==> src/rtl/mont_pkg.sv <==
// Shared constants and FSM state type for the Kyber-field Montgomery blocks.
//   N          prime modulus
//   R_LOG2     log2 of the Montgomery radix
//   N_PRIME    -N^-1 mod 2^R_LOG2
//   R_SQ_MODN  R^2 mod N, multiplies an operand into the Montgomery domain
//   R_MODN     R mod N, Montgomery form of 1
//   EXP        Fermat exponent N-2
package mont_pkg;

   localparam int unsigned N         = 3329;
   localparam int unsigned R_LOG2    = 12;
   localparam int unsigned N_PRIME   = 3327;
   localparam int unsigned R_SQ_MODN = 2385;
   localparam int unsigned R_MODN    = 767;
   localparam logic [11:0] EXP       = 12'(N - 2);

   typedef enum logic [2:0] {
      ST_IDLE,
      ST_TO_MONT,
      ST_SQR,
      ST_MUL,
      ST_FROM_MONT,
      ST_DONE
   } mont_state_e;

endpackage

==> src/rtl/montgomery_reduce.sv <==
// Montgomery reduction y = x * 2^-12 mod N, result in [0, 2N).
// Valid for x < N * 2^12. One-cycle latency: valid_o follows en_i by one clock.
// Ports:
//   clk      clock, rising edge
//   rst_n    asynchronous active-low reset
//   en_i     start a reduction of x_i
//   x_i      26-bit input (callers supply zero-extended 24-bit products)
//   valid_o  y_o holds the reduction of the x_i sampled with en_i
//   y_o      13-bit result, < 2N
module montgomery_reduce
   import mont_pkg::*;
(
   input  logic        clk,
   input  logic        rst_n,
   input  logic        en_i,
   input  logic [25:0] x_i,
   output logic        valid_o,
   output logic [12:0] y_o
);

   logic [23:0] m_full;
   logic [11:0] m;
   logic [23:0] m_n;
   logic [25:0] sum;
   logic        unused_bits;
   logic        valid_q;
   logic [12:0] y_q;

   // The low 12 bits of x + m*N are zero by construction of m.
   assign m_full      = 24'(x_i[11:0]) * 24'(N_PRIME);
   assign m           = m_full[11:0];
   assign m_n         = 24'(m) * 24'(N);
   assign sum         = x_i + {2'b00, m_n};
   assign unused_bits = ^{sum[25], sum[11:0], m_full[23:12]};

   always_ff @(posedge clk or negedge rst_n) begin
      if (!rst_n) begin
         valid_q <= 1'b0;
         y_q     <= '0;
      end else begin
         valid_q <= en_i;
         if (en_i) y_q <= sum[24:12];
      end
   end

   assign valid_o = valid_q;
   assign y_o     = y_q;

endmodule

==> src/rtl/montgomery_inverse.sv <==
// Modular inverse in the Kyber field: result = a^(N-2) mod N, computed by
// left-to-right square-and-multiply in the Montgomery domain on one shared
// montgomery_reduce instance.
// Optional feature macro: MONT_INV_ZERO_ERR_EN adds the err output, flagging a
// captured operand that is 0 mod N.
// Ports:
//   clk     clock, rising edge
//   rst_n   asynchronous active-low reset
//   start   one-cycle request, accepted only in IDLE
//   a       12-bit operand, captured with an accepted start
//   busy    high from the cycle after acceptance until done
//   result  canonical inverse 0..N-1, held until overwritten
//   done    one-cycle completion pulse
//   err     (MONT_INV_ZERO_ERR_EN only) operand was 0 mod N, valid with done
//
// state        | meaning
// ST_IDLE      | waiting for start
// ST_TO_MONT   | aM = reduce(a * R^2 mod N); acc = aM
// ST_SQR       | acc = reduce(acc * acc)
// ST_MUL       | acc = reduce(acc * aM), only for exponent bits that are 1
// ST_FROM_MONT | result = reduce(acc), leaves the Montgomery domain
// ST_DONE      | raise done next cycle, drop busy
module montgomery_inverse
   import mont_pkg::*;
(
   input  logic        clk,
   input  logic        rst_n,
   input  logic        start,
   input  logic [11:0] a,
   output logic        busy,
   output logic [11:0] result,
`ifdef MONT_INV_ZERO_ERR_EN
   output logic        err,
`endif
   output logic        done
);

   mont_state_e state_q, state_d;
   logic [11:0] a_q, a_d;
   logic [11:0] am_q, am_d;
   logic [11:0] acc_q, acc_d;
   logic [3:0]  idx_q, idx_d;
   logic        wait_q, wait_d;
   logic        busy_q, busy_d;
   logic        done_q, done_d;
   logic [11:0] result_q, result_d;
   logic        zero_q, zero_d;
   logic        err_q, err_d;

   logic [11:0] op_a, op_b;
   logic [23:0] prod;
   logic        reduce_en;
   logic        red_valid;
   logic [12:0] red_y;
   logic [11:0] red_canon;
   logic        op_done;

   assign prod = {12'b0, op_a} * {12'b0, op_b};

   montgomery_reduce u_reduce (
      .clk     (clk),
      .rst_n   (rst_n),
      .en_i    (reduce_en),
      .x_i     ({2'b00, prod}),
      .valid_o (red_valid),
      .y_o     (red_y)
   );

   // Reduce output is < 2N, one subtract makes it canonical.
   assign red_canon = (red_y >= 13'(N)) ? 12'(red_y - 13'(N)) : red_y[11:0];

   // A valid seen before this op issued its en (e.g. left over after reset) is ignored.
   assign op_done = wait_q & red_valid;

   always_comb begin
      state_d   = state_q;
      a_d       = a_q;
      am_d      = am_q;
      acc_d     = acc_q;
      idx_d     = idx_q;
      wait_d    = wait_q;
      busy_d    = busy_q;
      done_d    = 1'b0;
      result_d  = result_q;
      zero_d    = zero_q;
      err_d     = err_q;
      op_a      = acc_q;
      op_b      = acc_q;
      reduce_en = 1'b0;

      if (state_q inside {ST_TO_MONT, ST_SQR, ST_MUL, ST_FROM_MONT}) begin
         if (!wait_q) begin
            reduce_en = 1'b1;
            wait_d    = 1'b1;
         end else if (red_valid) begin
            wait_d = 1'b0;
         end
      end

      case (state_q)
         ST_IDLE: begin
            if (start) begin
               a_d     = a;
               zero_d  = (a == 12'd0) || (a == 12'(N));
               err_d   = 1'b0;
               wait_d  = 1'b0;
               busy_d  = 1'b1;
               state_d = ST_TO_MONT;
            end
         end
         ST_TO_MONT: begin
            op_a = a_q;
            op_b = 12'(R_SQ_MODN);
            if (op_done) begin
               am_d    = red_canon;
               acc_d   = red_canon;
               idx_d   = 4'd10;
               state_d = ST_SQR;
            end
         end
         ST_SQR: begin
            if (op_done) begin
               acc_d = red_canon;
               if (EXP[idx_q])         state_d = ST_MUL;
               else if (idx_q == 4'd0) state_d = ST_FROM_MONT;
               else begin
                  idx_d   = idx_q - 4'd1;
                  state_d = ST_SQR;
               end
            end
         end
         ST_MUL: begin
            op_b = am_q;
            if (op_done) begin
               acc_d = red_canon;
               if (idx_q == 4'd0) state_d = ST_FROM_MONT;
               else begin
                  idx_d   = idx_q - 4'd1;
                  state_d = ST_SQR;
               end
            end
         end
         ST_FROM_MONT: begin
            op_b = 12'd1;
            if (op_done) begin
`ifdef MONT_INV_ZERO_ERR_EN
               result_d = zero_q ? 12'd0 : red_canon;
`else
               result_d = red_canon;
`endif
               state_d  = ST_DONE;
            end
         end
         ST_DONE: begin
            done_d  = 1'b1;
            busy_d  = 1'b0;
            err_d   = zero_q;
            state_d = ST_IDLE;
         end
         default: state_d = ST_IDLE;
      endcase
   end

   always_ff @(posedge clk or negedge rst_n) begin
      if (!rst_n) begin
         state_q  <= ST_IDLE;
         a_q      <= '0;
         am_q     <= '0;
         acc_q    <= '0;
         idx_q    <= '0;
         wait_q   <= 1'b0;
         busy_q   <= 1'b0;
         done_q   <= 1'b0;
         result_q <= '0;
         zero_q   <= 1'b0;
         err_q    <= 1'b0;
      end else begin
         state_q  <= state_d;
         a_q      <= a_d;
         am_q     <= am_d;
         acc_q    <= acc_d;
         idx_q    <= idx_d;
         wait_q   <= wait_d;
         busy_q   <= busy_d;
         done_q   <= done_d;
         result_q <= result_d;
         zero_q   <= zero_d;
         err_q    <= err_d;
      end
   end

   assign busy   = busy_q;
   assign done   = done_q;
   assign result = result_q;
`ifdef MONT_INV_ZERO_ERR_EN
   assign err    = err_q;
`else
   logic unused_err;
   assign unused_err = err_q ^ err_d;
`endif

endmodule

==> config.mk <==
export PLATFORM = asap7
export DESIGN_NAME = montgomery_inverse
export DESIGN_NICKNAME = d
export VERILOG_FILES = /design/src/rtl/mont_pkg.sv /design/src/rtl/montgomery_reduce.sv /design/src/rtl/montgomery_inverse.sv
export SDC_FILE = /design/constraint.sdc
export NUM_CORES = 1
export LEC_CHECK = 0
export BUFFER_PORTS_ARGS = -buffer_cell BUFx2_ASAP7_75t_R
export CAP_MARGIN = 20
export CORE_MARGIN = 2.5
export CORE_UTILIZATION = 40
export CORNER = TC
export CTS_BUF_LIST = BUFx8_ASAP7_75t_R
export CTS_CLUSTER_DIAMETER = 30
export CTS_CLUSTER_SIZE = 40
export DETAILED_ROUTE_END_ITERATION = 10
export GPL_ROUTABILITY_DRIVEN = 0
export SLEW_MARGIN = 20
export SYNTH_ARGS = -nofsm -noshare
export SYNTH_HDL_FRONTEND = slang
export SYNTH_HIERARCHICAL = 1
export SYNTH_MINIMUM_KEEP_SIZE = 0
export SYNTH_SLANG_ARGS = --single-unit
==> constraint.sdc <==
# times in ps, capacitances in fF
create_clock -name clk -period 4060 [get_ports clk]
set_clock_uncertainty 5 [all_clocks]
set_input_delay 812 -clock clk [delete_from_list [all_inputs] [get_ports clk]]
set_output_delay 812 -clock clk [all_outputs]
set_load 3 [all_outputs]
==> asap7_excerpts/config.mk <==
# From asap7/config.mk (excerpt)
# The design's config.mk overrides what is set with ?=.
export DONT_USE_CELLS          = *x1p*_ASAP7* *xp*_ASAP7*
export DONT_USE_CELLS          += SDF* ICG*
export IO_PLACER_H             ?= M4
export IO_PLACER_V             ?= M5
export MIN_ROUTING_LAYER       ?= M2
export MIN_CLK_ROUTING_LAYER   ?= M4
export MAX_ROUTING_LAYER       ?= M7
==> asap7_excerpts/tech.lef <==
# From asap7/lef/asap7_tech_1x_201209.lef (excerpt)
LAYER M2
  TYPE ROUTING ;
  DIRECTION HORIZONTAL ;
  WIDTH 0.018 ;
  PITCH 0.045 0.036 ;
END M2
LAYER M3
  TYPE ROUTING ;
  DIRECTION VERTICAL ;
  PITCH 0.036 ;
  WIDTH 0.018 ;
END M3
LAYER M4
  TYPE ROUTING ;
  DIRECTION HORIZONTAL ;
  PITCH 0.048 ;
  WIDTH 0.024 ;
END M4
LAYER M5
  TYPE ROUTING ;
  DIRECTION VERTICAL ;
  PITCH 0.048 ;
  WIDTH 0.024 ;
END M5
LAYER M6
  TYPE ROUTING ;
  DIRECTION HORIZONTAL ;
  PITCH 0.064 ;
  WIDTH 0.032 ;
END M6
LAYER M7
  TYPE ROUTING ;
  DIRECTION VERTICAL ;
  PITCH 0.064 ;
  WIDTH 0.032 ;
  TYPE ROUTING ;
  DIRECTION VERTICAL ;
END M7
# From asap7/lef/asap7sc7p5t_28_R_1x_220121a.lef (excerpt)
SITE asap7sc7p5t
  CLASS CORE ;
  SIZE 0.054 BY 0.270 ;
END asap7sc7p5t
==> asap7_excerpts/setRC.tcl <==
# From asap7/setRC.tcl (excerpt)
# kohm/um and fF/um, for estimates until the routed wires are extracted.
set_layer_rc -layer M2 -resistance 4.62311E-02 -capacitance 1.84542E-01
set_layer_rc -layer M3 -resistance 3.63251E-02 -capacitance 1.53955E-01
set_layer_rc -layer M4 -resistance 2.03083E-02 -capacitance 1.89434E-01
set_layer_rc -layer M5 -resistance 1.93005E-02 -capacitance 1.71593E-01
set_layer_rc -layer M6 -resistance 1.18619E-02 -capacitance 1.76146E-01
set_layer_rc -layer M7 -resistance 1.25311E-02 -capacitance 1.47030E-01
set_wire_rc -signal -resistance 3.23151E-02 -capacitance 1.73323E-01
set_wire_rc -clock -resistance 5.13971E-02 -capacitance 1.44549E-01
==> asap7_excerpts/cells.lib <==
/* An excerpt, not the whole library; the values are those that the flow read. It holds, for a
   selection of cell families, the type with the most instances after synthesis of run 1. Some cells
   of the worst setup path after layout of run 1 are included. Delay tables are given for some arcs
   of that path, cut to the rows and columns near its slews and loads. Of an arc's conditions, only
   those that set its delay on the path are kept. Further tables are examples, with their first few
   index points only. Units and nominal conditions, the same in each file, are given once.
   Everything else is left out. */
/* asap7/lib/NLDM/asap7sc7p5t_AO_RVT_TT_nldm_211120.lib.gz */
library (asap7sc7p5t_AO_RVT_TT_nldm_211120) {
  delay_model : table_lookup;
  capacitive_load_unit (1,ff);
  leakage_power_unit : "1pW";
  time_unit : "1ps";
  voltage_unit : "1V";
  input_threshold_pct_fall : 50;
  input_threshold_pct_rise : 50;
  nom_temperature : 25;
  nom_voltage : 0.7;
  output_threshold_pct_fall : 50;
  output_threshold_pct_rise : 50;
  slew_lower_threshold_pct_fall : 10;
  slew_lower_threshold_pct_rise : 10;
  slew_upper_threshold_pct_fall : 90;
  slew_upper_threshold_pct_rise : 90;
  operating_conditions (PVT_0P7V_25C) {
    process : 1;
    temperature : 25;
    voltage : 0.7;
  }
  lu_table_template (delay_template_7x7_x1) {
    variable_1 : input_net_transition;
    variable_2 : total_output_net_capacitance;
  }
  cell (AO211x2_ASAP7_75t_R) {
    area : 0.23328;
    pin (Y) {
      direction : output;
      function : "(A1 * A2) + (B) + (C)";
      timing () {
        related_pin : "B";
        timing_sense : positive_unate;
        timing_type : combinational;
        when : "(A1 * !A2 * !C)";
        cell_rise (delay_template_7x7_x1) {
          index_1 ("10, 20");
          index_2 ("1.44, 2.88, 5.76");
          values ( \
            "24.521, 28.1776, 34.5145", \
            "27.9248, 31.5754, 37.909" \
          );
        }
      }
    }
    pin (A1) {
      direction : input;
      capacitance : 0.904652;
    }
    pin (A2) {
      direction : input;
      capacitance : 0.85239;
    }
    pin (B) {
      direction : input;
      capacitance : 0.820134;
    }
    pin (C) {
      direction : input;
      capacitance : 0.859869;
    }
  }
}
/* asap7/lib/NLDM/asap7sc7p5t_INVBUF_RVT_TT_nldm_220122.lib.gz */
library (asap7sc7p5t_INVBUF_RVT_TT_nldm_211120) {
  cell (INVx1_ASAP7_75t_R) {
    area : 0.04374;
    leakage_power () {
      value : 51.1588;
    }
    pin (Y) {
      direction : output;
      function : "!A";
    }
    pin (A) {
      direction : input;
      capacitance : 0.619928;
    }
  }
}
/* asap7/lib/NLDM/asap7sc7p5t_SIMPLE_RVT_TT_nldm_211120.lib.gz */
library (asap7sc7p5t_SIMPLE_RVT_TT_nldm_211120) {
  lu_table_template (delay_template_7x7_x1) {
    variable_1 : input_net_transition;
    variable_2 : total_output_net_capacitance;
  }
  power_lut_template (power_template_7x7_x1) {
    variable_1 : input_transition_time;
    variable_2 : total_output_net_capacitance;
  }
  cell (AND2x2_ASAP7_75t_R) {
    area : 0.08748;
    leakage_power () {
      value : 149.786;
    }
    pin (Y) {
      direction : output;
      function : "(A * B)";
    }
    pin (A) {
      direction : input;
      capacitance : 0.483326;
    }
    pin (B) {
      direction : input;
      capacitance : 0.526322;
    }
  }
  cell (FAx1_ASAP7_75t_R) {
    area : 0.20412;
    leakage_power () {
      value : 212.189;
    }
    pin (CON) {
      direction : output;
      function : "(!A * !B) + (!A * !CI) + (!B * !CI)";
      internal_power () {
        related_pin : "CI";
        when : "(!A * B)";
        rise_power (power_template_7x7_x1) {
          index_1 ("5, 10");
          index_2 ("0.72, 1.44, 2.88");
          values ( \
            "0.210659, 0.211477, 0.212252", \
            "0.209169, 0.209889, 0.210842" \
          );
        }
      }
    }
    pin (SN) {
      direction : output;
      function : "(A * B * !CI) + (A * !B * CI) + (!A * B * CI) + (!A * !B * !CI)";
      timing () {
        related_pin : "B";
        timing_sense : non_unate;
        timing_type : combinational;
        cell_fall (delay_template_7x7_x1) {
          index_1 ("5, 10, 20, 40, 80");
          index_2 ("0.72, 1.44, 2.88, 5.76");
          values ( \
            "36.9205, 50.6579, 77.52, 131.066", \
            "38.1933, 51.9429, 78.9884, 132.571", \
            "41.1513, 55.1038, 82.0591, 135.794", \
            "47.3629, 61.1132, 88.0844, 141.621", \
            "58.2256, 73.4846, 101.631, 154.981" \
          );
        }
      }
    }
    pin (A) {
      direction : input;
      capacitance : 1.82696;
    }
    pin (B) {
      direction : input;
      capacitance : 1.99671;
    }
    pin (CI) {
      direction : input;
      capacitance : 1.49446;
    }
  }
  cell (NAND2x1_ASAP7_75t_R) {
    area : 0.08748;
    leakage_power () {
      value : 91.2355;
    }
    pin (Y) {
      direction : output;
      function : "(!A) + (!B)";
    }
    pin (A) {
      direction : input;
      capacitance : 0.990183;
    }
    pin (B) {
      direction : input;
      capacitance : 0.990331;
    }
  }
  cell (NOR2x1_ASAP7_75t_R) {
    area : 0.08748;
    pin (Y) {
      direction : output;
      function : "(!A * !B)";
      timing () {
        related_pin : "B";
        timing_sense : negative_unate;
        timing_type : combinational;
        cell_rise (delay_template_7x7_x1) {
          index_1 ("10, 20");
          index_2 ("0.72, 1.44, 2.88");
          values ( \
            "9.71345, 12.7294, 18.3724", \
            "12.2779, 15.8252, 21.623" \
          );
        }
      }
    }
    pin (A) {
      direction : input;
      capacitance : 1.00136;
    }
    pin (B) {
      direction : input;
      capacitance : 1.01718;
    }
  }
  cell (OR3x1_ASAP7_75t_R) {
    area : 0.08748;
    pin (Y) {
      direction : output;
      function : "(A) + (B) + (C)";
      timing () {
        related_pin : "A";
        timing_sense : positive_unate;
        timing_type : combinational;
        cell_fall (delay_template_7x7_x1) {
          index_1 ("80, 160, 320");
          index_2 ("11.52, 23.04");
          values ( \
            "83.2008, 120.714", \
            "95.5756, 133.269", \
            "113.851, 151.605" \
          );
        }
      }
    }
    pin (A) {
      direction : input;
      capacitance : 0.591509;
    }
    pin (B) {
      direction : input;
      capacitance : 0.553062;
    }
    pin (C) {
      direction : input;
      capacitance : 0.553348;
    }
  }
  cell (XNOR2x2_ASAP7_75t_R) {
    area : 0.16038;
    leakage_power () {
      value : 236.537;
    }
    pin (Y) {
      direction : output;
      function : "(A * B) + (!A * !B)";
      internal_power () {
        related_pin : "B";
        when : "!A";
        rise_power (power_template_7x7_x1) {
          index_1 ("5, 10");
          index_2 ("1.44, 2.88, 5.76");
          values ( \
            "0.489691, 0.497529, 0.505231", \
            "0.485732, 0.493245, 0.500665" \
          );
        }
      }
    }
    pin (A) {
      direction : input;
      capacitance : 0.972655;
    }
    pin (B) {
      direction : input;
      capacitance : 0.940348;
    }
  }
}
-- Word-level counts from Yosys, hierarchy flattened
Memory sizes are Yosys's and may differ from the RTL's.
Cells that the tools add are included.
- flip-flop bits (word level): 72
- bits in read-only memories: 16
- input port bits: 15
- output and inout bits: 14
- word-level logic and storage cells: 73
- memories kept: 1
- $add $sub $neg: 3
- multipliers: 3
- $lt $le $gt $ge: 2
- equal/unequal tests: 11
- mux-type cells: 28
- bitwise logic cells: 1
- reduce and logical (&&, ||, !) cells: 13
- memories (name ; depth ; width ; read ports ; clocked after memory_dff ; write ports ; RTL line ; RTL):
    (no name shown) ; 16 ; 1 ; 1 ; 0 ; 0 ; montgomery_inverse.sv:124 ; if (EXP[idx_q]) state_d = ST_MUL;
- operators with widths (operator ; count):
    12-bit one-hot mux with 3 select lines ; 1
    24-bit by 24-bit adder with 25-bit output ; 1
    12-bit by 12-bit multiplier with 24-bit output ; 1
    12-bit by 12-bit multiplier with 24-bit output (second input constant) ; 1
    12-bit two-way mux ; 2
    3-bit two-way mux ; 7
    4-bit two-way mux ; 5
    3-bit one-hot mux with 5 select lines ; 1
    13-bit by 12-bit greater-or-equal comparator with 1-bit output (second input constant) ; 1
    12-bit by 11-bit multiplier with 12-bit output (second input constant) ; 1
    2-bit != test (second input constant) ; 6
    4-bit one-hot mux with 3 select lines ; 1
    12-bit subtractor (second input constant) ; 1
    1-bit two-way mux ; 10
    2-bit AND reduction ; 5
    5-bit AND reduction ; 2
    3-bit by 2-bit equality test with 1-bit output (second input constant) ; 2
    3-bit equality test (second input constant) ; 2
    4-bit by 5-bit < comparator with 1-bit output (second input constant) ; 1
    4-bit logical NOT ; 1
    4-bit nonzero test ; 1
    4-bit by 1-bit subtractor with 4-bit output (second input constant) ; 1
    3-bit by 1-bit equality test with 1-bit output (second input constant) ; 1
    3-bit logical NOT ; 1
    5 further kinds ; 5

-- Logic depth before layout (Yosys ltp)
Gate-level depths: netlist of run 1.
- depth in word-level cells: 6
- gate-level depth with buffers: 51
- depth with buffers taken out: 47

-- Cells and area by module
The synthesis of run 1 kept the hierarchy.
- by module, submodules not included (module ; instances ; cells an instance ; area an instance (um2) ; seq. area each (um2)):
    montgomery_inverse ; 1 ; 1054 ; 125.534 ; 21.987
    montgomery_reduce ; 1 ; 516 ; 62.679 ; 5.307

-- Worst setup path before layout of run 1
OpenSTA, ideal clock, no wires.
- kind: register to register
- start: register state_q[0]
- end: register u_reduce.y_q[12] (netlist: u_reduce/y_o[12])
- library setup time: 7.8 ps
- data arrival time: 1803.9 ps
- required time: 4047.2 ps
- setup slack: 2243.3 ps
- stages on the path, launching flop included: 46
- buffers on the path: 5
- period minus slack after synthesis: 1816.7 ps
- path through: DFFASRHQNx1 > BUFx2 > OR3x1 > BUFx2 > BUFx2 > AOI21x1 > BUFx2 > AND2x2 > FAx1 > NOR2x1 > FAx1 > XOR2x2 > FAx1 > XNOR2x2 > XNOR2x2 > INVx1 > FAx1 > FAx1 > [... 10 more ...] > XNOR2x2 > XNOR2x2 > XOR2x2 > FAx1 > INVx1 > OA21x2 > INVx1 > NOR2x1 > AND5x1 > AO221x1 > OA211x2 > AO21x2 > AO21x1 > AND4x2 > AO211x2 > AOI221x1 > OR3x1 > AO31x2
- longest elaborated chain between the ends: 6
- elaborated cells on any way between the ends: 12
- classes of those cells: 1 x add/sub; 3 x mul; 4 x eq/ne; 3 x mux; 1 x reduce/logical
- ends and longest elaborated chain (element ; RTL line ; RTL):
    start: declaration ; montgomery_inverse.sv:38 ; mont_state_e state_q, state_d;
    start signal: assignment ; montgomery_inverse.sv:178 ; state_q <= state_d;
    3-bit equality test (tied with other cells) ; montgomery_inverse.sv:100 ; case (state_q)
    12-bit one-hot mux with 3 select lines / 12-bit two-way mux (equally long branches) ; montgomery_inverse.sv:100 ;
    12-bit by 12-bit multiplier with 24-bit output (*) ; montgomery_inverse.sv:58 ; assign prod = {12'b0, op_a} * {12'b0, op_b};
    net prod[6] ; montgomery_inverse.sv:51 ; logic [23:0] prod;
    12-bit by 11-bit multiplier with 12-bit output ; montgomery_reduce.sv:30 ; assign m_full = 24'(x_i[11:0]) * 24'(N_PRIME);
    12-bit by 12-bit multiplier with 24-bit output ; montgomery_reduce.sv:32 ; assign m_n = 24'(m) * 24'(N);
    24-bit by 24-bit adder with 25-bit output (*) ; montgomery_reduce.sv:33 ; assign sum = x_i + {2'b00, m_n};
    end signal: assignment ; montgomery_reduce.sv:42 ; if (en_i) y_q <= sum[24:12];
    end: declaration ; montgomery_reduce.sv:27 ; logic [12:0] y_q;
Mark *: on every way through the listed nets, which the timed path passes. The rest lies on a longest branch.
A chain may end at the register's enable or synchronous reset.

-- Final worst setup path of run 1
- start: register state_q[1]
- end: register u_reduce.y_q[12] (netlist: u_reduce/y_o[12])
Same word-level chain as after synthesis.

-- The excerpt's cells in the synthesized netlist of run 1
- cells by type (library cell ; count ; area of all instances (um2)):
    INVx1 ; 249 ; 10.891
    AND2x2 ; 145 ; 12.685
    FAx1 ; 137 ; 27.964
    XNOR2x2 ; 121 ; 19.406
    NAND2x1 ; 114 ; 9.973
    NOR2x1 ; 79 ; 6.911
    OR3x1 ; 36 ; 3.149
    AO211x2 ; 2 ; 0.467
    other types (42) ; 687 ; 96.767
    all cells ; 1570 ; 188.213

-- Worst setup path after layout of run 1, arc by arc
Extracted parasitics: loads include the wires, and delays are computed at the effective capacitance, not at the whole load.
- kind: register to register
- launch clock arrival: 53.6 ps
- arcs (library cell ; timing arc ; transitions ; wire delay to the input (ps) ; input transition (ps) ; load capacitance (fF) ; arc delay (ps)):
    DFFASRHQNx1 ; CLK->QN ; rise->rise ; 0.0 ; 16.7 ; 23.21 ; 151.4
    INVx1 ; A->Y ; rise->fall ; 4.1 ; 223.3 ; 5.39 ; 69.2
    OR3x1 ; A->Y ; fall->fall ; 0.2 ; 85.4 ; 21.37 ; 113.2
    AOI21x1 ; A2->Y ; fall->rise ; 2.6 ; 162.4 ; 9.42 ; 80.3
    AND2x2 ; B->Y ; rise->rise ; 1.5 ; 114.8 ; 2.09 ; 41.5
    FAx1 ; B->SN ; rise->fall ; 0.1 ; 17.3 ; 3.06 ; 83.9
    NOR2x1 ; A->Y ; fall->rise ; 0.3 ; 93.0 ; 2.10 ; 31.0
    FAx1 ; B->SN ; rise->fall ; 0.2 ; 35.4 ; 2.05 ; 70.8
    XOR2x2 ; A->Y ; fall->rise ; 0.1 ; 65.9 ; 1.55 ; 47.3
    FAx1 ; CI->SN ; rise->fall ; 0.1 ; 14.0 ; 4.88 ; 116.4
    XNOR2x2 ; A->Y ; fall->rise ; 0.4 ; 144.6 ; 1.00 ; 48.0
    XNOR2x2 ; B->Y ; rise->fall ; 0.1 ; 13.3 ; 4.88 ; 43.8
    [... 20 more ...] ; -- ; -- ; -- ; -- ; -- ; --
    INVx1 ; A->Y ; rise->fall ; 0.1 ; 15.7 ; 1.10 ; 10.6
    NOR2x1 ; B->Y ; fall->rise ; 0.1 ; 11.5 ; 0.59 ; 9.5
    AND5x1 ; E->Y ; rise->rise ; 0.0 ; 11.4 ; 0.66 ; 41.0
    AO221x1 ; C->Y ; rise->rise ; 0.1 ; 16.0 ; 2.14 ; 27.5
    OA211x2 ; A1->Y ; rise->rise ; 0.3 ; 26.0 ; 2.88 ; 36.3
    AO221x1 ; B2->Y ; rise->rise ; 0.2 ; 20.7 ; 1.40 ; 29.8
    AO221x1 ; C->Y ; rise->rise ; 0.2 ; 20.7 ; 2.40 ; 30.2
    AND4x2 ; D->Y ; rise->rise ; 0.1 ; 29.6 ; 1.60 ; 40.2
    AO211x2 ; B->Y ; rise->rise ; 0.1 ; 18.9 ; 0.95 ; 26.3
    AOI221x1 ; B1->Y ; rise->fall ; 0.1 ; 13.6 ; 1.63 ; 21.1
    OR3x1 ; B->Y ; fall->fall ; 0.1 ; 40.5 ; 1.15 ; 37.7
    AO31x2 ; A2->Y ; fall->fall ; 0.1 ; 15.4 ; 0.59 ; 20.1
- data arrival time: 2155.0 ps
- required time: 4102.4 ps
- setup slack: 1947.4 ps

==> out/results.ini, run 1 <==
[run_status]
status=finished, final reports clean

[die]
fp.dieW_um=26.7
rows=79
dieArea_um2=712
ios=29
die_y_um=26.7
coreArea_um2=461
initial_core_util=0.409

[global_routing]
grt_pass1_vias=12200
grt_start_max_net_pins=73
grt_pass1_wl_um=6160
grt_use_total=0.0648
grt-ovfl-total=0

[sta]
timing.final.crit_share=0.520
finalSetupTns_ps=0
worst_slack_ps=1947
report.final.hold_viol_count=0
relSlewSlack=0.236
finalCriticalPeriod_ps=2113
drv_slew=0
rsz0062_at_grt=false
fmax_mhz=473
setup_violations=0
worst_pin_slew_ps=245

[run]
max_cap_viol_count=0

[route]
drtIter0Drc=255
drtAntennaViolNets=0
vias=13000
routed_wl_um=3810
wl_m4_um=282
post-route-drc-count=0
routed_via_density=7.31
dr_wl_m3_um=1880
drt_pre_antenna_iters=4
wire_per_inst_um=2.14
wl_m2_um=1580
dr.max_layer_used=M5

[yosys]
yosysWarnings=33
avgSynthCellArea_um2=0.120
ys_types=50
synth_area_um2=188
synth_flop_cell=DFFASRHQNx1
syn_inst=1570
synth_seq_cells=72
synth_largest_area_cell=FAx1
synthTopCellsByArea=FAx1 15%, DFFASRHQNx1 15%, XNOR2x2 10%, AND2x2 6.7%, XOR2x2 6.0%
yosysMostFrequentCell=INVx1
synth_top_area_share=0.149
ys_top_cells_by_count=249 x INVx1, 145 x AND2x2, 137 x FAx1
ys_seq_area_frac=0.145
async_reset_ff_frac=1.00

[clock_tree]
holdBufCountCts=0
path_clk_slew_ps=17
htreeDepth=3
cts_tree=done
clock-sinks=72
cts_setup_buffers=0
clockBufferDepth=2
cts_buffers=9
worstSkewPairLatency_ps=54
cts_resized=0
root_buffer=BUFx8

[setup_path]
worstPathMaxFanout=29
cp-start-kind=flip-flop
cp-end-kind=flip-flop
path_class=flip-flop to flip-flop
crit_slowest_cell=DFFASRHQNx1
crit_required_ps=4102
slowest_delay_ps=151
critPathMostFrequentCell=FAx1
worstPathArrival_ps=2155

[finish]
instances_no_fill=1782
areaGrowthSynthToFinish_pct=3.90
diodes=0
layout-drive-gt1-share=0.358
multi_input_area_um2=145
nets=1771
n_fill_cell=2372
seq_area_um2=27.3

[placed_design]
io_buffers=28
dp_hpwl_um=3140
pre_cts_slack_ps=1956
dp.cells=1764

[hold_path]
hold_path_class=flip-flop to flip-flop

[final timing paths]
kind                                 start                to  slack (ps)  cells past startpoint
worst min-delay path                  busy              busy          51                      1
worst max-delay path            state_q[1]  u_reduce/y_o[12]        1947                     41
min in group asynchronous            rst_n          idx_q[1]         803                      2
worst max register to register  state_q[1]  u_reduce/y_o[12]        1947                     41
max in group asynchronous            rst_n   u_reduce/y_o[2]        3189                      2
worst min register to register        busy              busy          51                      1
[routing by layer]
metal,vias up,GRT usage
M3,545,0.131
M5,0,0.00780
M6,0,0
M4,51,0.00993
M1,4784,-
M2,7650,0.163
M7,-,0
[sequential cells by signal, indices dropped and copies added (netlist names)]
register	flops
a_q	12
acc_q	12
am_q	12
busy	1
done	1
idx_q	4
result	12
state_q	3
u_reduce/valid_o	1
u_reduce/y_o	13
wait_q	1
[through the flow]
stage           util  hold WS (ps)  instance area [µm²]
6_report       0.424          51.2                  196
3_3_place_gp   0.419          51.5                  193
2_1_floorplan      -          50.1                  191
4_1_cts        0.424          51.6                  195
5_1_grt        0.424          53.2                  196
3_5_place_dp   0.419          52.0                  193
[kinds of logic after synthesis]
| logic type | synth area share |
|---|---|
| adder cells (fa/ha/maj) | 0.172 |
| XOR/XNOR | 0.166 |
| other | 0.000697 |
| buffers and inverters | 0.0858 |
| flip-flops | 0.145 |
| AO/OA/AOI/OAI | 0.189 |
| AND/OR/NAND/NOR | 0.241 |
[area by class of cell]
cell class,instances,share of cell area
Multi-Input combinational cell,1178,0.740
Sequential cell,72,0.140
Inverter,253,0.0573
Tap cell,158,0.0236
Tie cell,73,0.0163
Timing Repair Buffer,32,0.0125
Clock buffer,9,0.00805
Clock inverter,7,0.00298
[cell usage in the layout, fill, tap and decap left out, types with 15 or more instances in the layout]
| cell | instances |
|---|---|
| BUFx2 | 28 |
| TIEHIx1 | 72 |
| AND2x2 | 145 |
| OR2x2 | 36 |
| FAx1 | 137 |
| AO21x1 | 90 |
| AND4x1 | 20 |
| NAND2x1 | 114 |
| OA21x2 | 77 |
| AND3x1 | 38 |
| OAI21x1 | 15 |
| NOR2x1 | 79 |
| XNOR2x2 | 121 |
| INVx1 | 250 |
| OR3x1 | 36 |
| XOR2x2 | 70 |
| OA211x2 | 20 |
| DFFASRHQNx1 | 72 |
| AOI21x1 | 29 |
| MAJx2 | 33 |
[critical path, delay by kind of cell (launching register included)]
kind | cells | cell delay (ps)
AO/OA/AOI/OAI | 11 | 379
XOR/XNOR | 8 | 349
adder cells (fa/ha/maj) | 10 | 739
buffers and inverters | 5 | 152
flip-flops | 1 | 151
AND/OR/NAND/NOR | 7 | 314
Power of run 1 is left out: the tool's default activity adds up to more than one toggle a clock period on the data nets, which glitch-free logic cannot reach.
==> run 2: changes to the inputs <==
ABC_AREA = 1   (was default)
clock period = 2030 ps   (was 4060 ps; I/O delays follow)
==> out/results.ini, run 2 <==
[finish]
layout-drive-gt1-share=0.249
areaGrowthSynthToFinish_pct=4.49
final_common_cell=INVx1
n_fill_cell=2477
diodes=0
most-common-layout-cells=364 x INVx1, 184 x NOR2x1, 138 x AND2x2, 138 x XOR2x2, 137 x FAx1
nets=1873
largest_reg_flops=13

[sta]
rsz0062_at_grt=false
drv_slew=0
worst_pin_slew_ps=211
timing.final.crit_share=0.918
fmax_mhz=537
finalCriticalPeriod_ps=1864
report.final.hold_viol_count=0
setup_violations=0
relSlewSlack=0.341
finalSetupTns_ps=0

[route]
post-route-drc-count=0
routed_wl_um=3630
wire_per_inst_um=1.93
vias=12500
drt_pre_antenna_iters=4
drtAntennaViolNets=0
drtIter0Drc=235
routed_via_density=6.62

[yosys]
yosysMostFrequentCell=INVx1
async_reset_ff_frac=1.00
ys_types=45
avgSynthCellArea_um2=0.113
synth_seq_cells=72
synth_area_um2=187
ys_seq_area_frac=0.146
syn_inst=1653
synthTopCellsByArea=FAx1 15%, DFFASRHQNx1 15%, XOR2x2 12%, NOR2x1 8.6%, INVx1 8.5%
yosysWarnings=33
synth_largest_area_cell=FAx1
synth_top_area_share=0.149
ys_top_cells_by_count=364 x INVx1, 184 x NOR2x1, 138 x AND2x2, 138 x XOR2x2, 137 x FAx1
synth_flop_cell=DFFASRHQNx1

[clock_tree]
cts_resized=0
cts_tree=done
path_clk_slew_ps=17
clock-sinks=72
worstSkewPairLatency_ps=56
cts_buffers=9
root_buffer=BUFx8
cts_setup_buffers=0
clockBufferDepth=2
holdBufCountCts=0
htreeDepth=3

[hold_path]
holdPathStages=1
hold_path_class=flip-flop to flip-flop

[setup_path]
crit_slowest_cell=DFFASRHQNx1
worstPathMaxFanout=23
worstPathArrival_ps=1896
r2r_cells=44
path_class=flip-flop to flip-flop
slowest_delay_ps=104
cp-end-kind=flip-flop
cp-start-kind=flip-flop
crit_required_ps=2062
critPathMostFrequentCell=FAx1

[global_routing]
grt_pass1_wl_um=6000
grt-ovfl-total=0
grt_start_max_net_pins=53
grt_pass1_vias=12000
grt_use_total=0.0636

[die]
die_y_um=26.6
initial_core_util=0.407
coreArea_um2=461
ios=29
fp.dieW_um=26.6
dieArea_um2=710
rows=79

[placed_design]
io_buffers=28
dp_hpwl_um=3210

[run]
max_cap_viol_count=0

[run_status]
status=finished, final reports clean

-- run 2: changes by cell type in the layout (fill, tap and decap cells not counted), sizes merged, moves of 22 or more --
cell,before,now
OR2,36,11
AND4,22,0
OR3,37,10
NOR2,79,187
AOI21,29,90
MAJ,33,2
OA21,77,23
OAI21,15,68
INV,260,381
XNOR2,124,35
XOR2,71,145
-- run 2: layout make-up --
class	count	area, µm²	share of cell area
Multi-Input combinational cell	1160	140	0.713
Sequential cell	72	27.3	0.139
Inverter	375	16.7	0.0853
Tap cell	158	4.61	0.0235
Tie cell	73	3.19	0.0163
Timing Repair Buffer	30	2.22	0.0113
Clock buffer	10	1.75	0.00893
Clock inverter	6	0.525	0.00268
-- run 2: logic make-up (layout without fill, tap and decap cells) --
| kind of cell | Yosys count | count (layout) | share of synthesized area |
|---|---|---|---|
| adders and majority gates | 139 | 139 | 0.151 |
| other | 3 | 73 | 0.000700 |
| AOI/OAI and AO/OA | 316 | 316 | 0.180 |
| buffers and inverters | 418 | 421 | 0.109 |
| and+or+nand+nor | 525 | 525 | 0.259 |
| DFF | 72 | 72 | 0.146 |
| xor gates and xnor gates | 180 | 180 | 0.155 |
-- run 2: critical path, delay by kind of cell (launching register included) --
family                   cells  cell delay (ps)
AO/OA/AOI/OAI               11              295
flip-flops                   1              104
adder cells (fa/ha/maj)      8              563
buffers and inverters        7              226
XOR/XNOR                     7              281
AND/OR/NAND/NOR             11              357
-- run 2: final timing paths --
kind | startpoint | end | slack (ps)
max | state_q[1] | u_reduce/y_o[11] | 166
min | busy | busy | 52
max reg2reg | state_q[1] | u_reduce/y_o[11] | 166
min reg2reg | busy | busy | 52
max in group asynchronous | rst_n | a_q[1] | 1533
min in group asynchronous | rst_n | result[8] | 357
-- run 2: stage by stage --
stage                     cells   util  hold slack (ps)  area [µm²]  worst slack, ps
after floorplan            1723      -             50.2         190              364
after global placement     1868  0.420             52.1         194              197
after detailed placement   1868  0.420             52.6         194              175
after CTS                  1884  0.425             52.2         196              174
after global routing       1884  0.425             53.4         196              100
final                      1884  0.425             51.8         196              166
-- run 2: layer usage --
metal / up-vias / routed length (µm) / part of all wire / GRT usage
M1: 4747 / - / - / -
M6: 0 / 0 / 0 / 0
M4: 31 / 262 / 0.072 / 0.0137
M7: - / 0 / 0 / 0
M3: 519 / 1920 / 0.53 / 0.138
M5: 0 / 28 / 0.0077 / 0.00468
M2: 7168 / 1420 / 0.39 / 0.149
Power of run 2 is left out for the same reason.
==> run 3: changes to the inputs <==
CAP_MARGIN = default   (was 20)
clock period = 1685 ps   (was 2030 ps; I/O delays follow)
==> out/results.ini, run 3 (synthesis gave the netlist of run 2 again) <==
[clock_tree]
htreeDepth=3
holdBufCountCts=0
path_clk_slew_ps=17
worstSkewPairLatency_ps=55
root_buffer=BUFx8
cts_tree=done
clockBufferDepth=2
cts_buffers=9
clock-sinks=72

[sta]
worst_pin_slew_ps=183
relSlewSlack=0.428
fmax_mhz=621
report.final.hold_viol_count=0
drv_slew=0
setup_violations=0
finalCriticalPeriod_ps=1611
fin_hold_ws_ps=51.8
timing.final.crit_share=0.956

[route]
drt_pre_antenna_iters=4
drtIter0Drc=206
post-route-drc-count=0
dr_wl_m3_um=1960
routed_via_density=6.58
wl_m2_um=1470
wire_per_inst_um=1.90
drtAntennaViolNets=0
routed_wl_um=3720
vias=12900
wl_m4_um=258

[setup_path]
cp-start-kind=flip-flop
path_class=flip-flop to flip-flop
worstPathArrival_ps=1642
worstPathMaxFanout=10
crit_slowest_cell=FAx1
crit_required_ps=1716
cp-end-kind=flip-flop
critPathLaunch=state_q[0]
critPathMostFrequentCell=FAx1
slowest_delay_ps=75
worstReg2RegStart=state_q[0]

[run_status]
status=finished, final reports clean

[global_routing]
busiest_layer=M2
grt-ovfl-total=0
grt_pass1_wl_um=6000
use_m2=0.151
grt_use_total=0.0637
grtUsagem4=0.0124
grt_pass1_vias=11900
grt_util_m3=0.138
grt_start_max_net_pins=73

[finish]
diodes=0
most-common-layout-cells=364 x INVx1, 184 x NOR2x1, 138 x AND2x2, 138 x XOR2x2, 137 x FAx1
areaGrowthSynthToFinish_pct=8.21
final_common_cell=INVx1
largest_reg_flops=13
layout-drive-gt1-share=0.280
n_fill_cell=2380
nets=1945

[placed_design]
dp_hpwl_um=3240
io_buffers=28

[die]
dieArea_um2=710
die_y_um=26.6
ios=29
initial_core_util=0.407
fp.dieW_um=26.6
rows=79
coreArea_um2=461

[run]
max_cap_viol_count=0

[hold_path]
worst_hold_startpoint=busy
hold_path_class=flip-flop to flip-flop

-- run 3: final timing paths --
check	to	slack, ps	depth (start not counted)
worst max-delay path	u_reduce/y_o[11]	74	47
max in group asynchronous	a_q[8]	1275	4
worst min-delay path	busy	52	1
worst max register to register	u_reduce/y_o[11]	74	47
worst min register to register	busy	52	1
min in group asynchronous	u_reduce/y_o[2]	293	2
-- run 3: timing repair --
| action | CTS | global route |
|---|---|---|
| setup buffers | 7 | 29 |
| pin swaps | 5 | 14 |
| resized for setup | 0 | 2 |
| setup endpoints to repair | 10 | 11 |
| endpoints found under the hold margin | 0 | 0 |
-- run 3: area by class of cell --
cell class / count / area [µm²] / area share
Clock buffer: 11 / 1.92 / 0.00949
Clock inverter: 5 / 0.365 / 0.00180
Inverter: 375 / 16.7 / 0.0824
Multi-Input combinational cell: 1160 / 140 / 0.688
Sequential cell: 72 / 27.3 / 0.135
Tap cell: 158 / 4.61 / 0.0227
Tie cell: 73 / 3.19 / 0.0157
Timing Repair Buffer: 102 / 9.13 / 0.0450
-- run 3: per-layer routing --
metal	vias up	share of wire
M6	0	0
M1	4898	-
M2	7406	0.40
M4	38	0.069
M5	0	0.0091
M7	-	0
M3	533	0.53
-- run 3: critical path, delay by kind of cell, from the launching register on --
| family | cells | cell delay (ps) |
|---|---|---|
| flip-flops | 1 | 55 |
| adder cells (fa/ha/maj) | 8 | 443 |
| XOR/XNOR | 7 | 272 |
| AND/OR/NAND/NOR | 10 | 251 |
| AO/OA/AOI/OAI | 8 | 203 |
| buffers and inverters | 14 | 350 |
-- run 3: metrics by stage --
stage / instances / setup WS, ps / util / cell area (µm²) / TNS (ps)
global placement: 1902 / -50.7 / 0.427 / 197 / -149
global route: 1956 / -0.0109 / 0.440 / 203 / -0.0109
CTS: 1925 / 4.88 / 0.433 / 199 / 0
floorplan: 1723 / 18.8 / - / 190 / 0
finish: 1956 / 74.0 / 0.440 / 203 / 0
detailed placement: 1902 / -79.7 / 0.427 / 197 / -397
Power of run 3 is left out for the same reason.
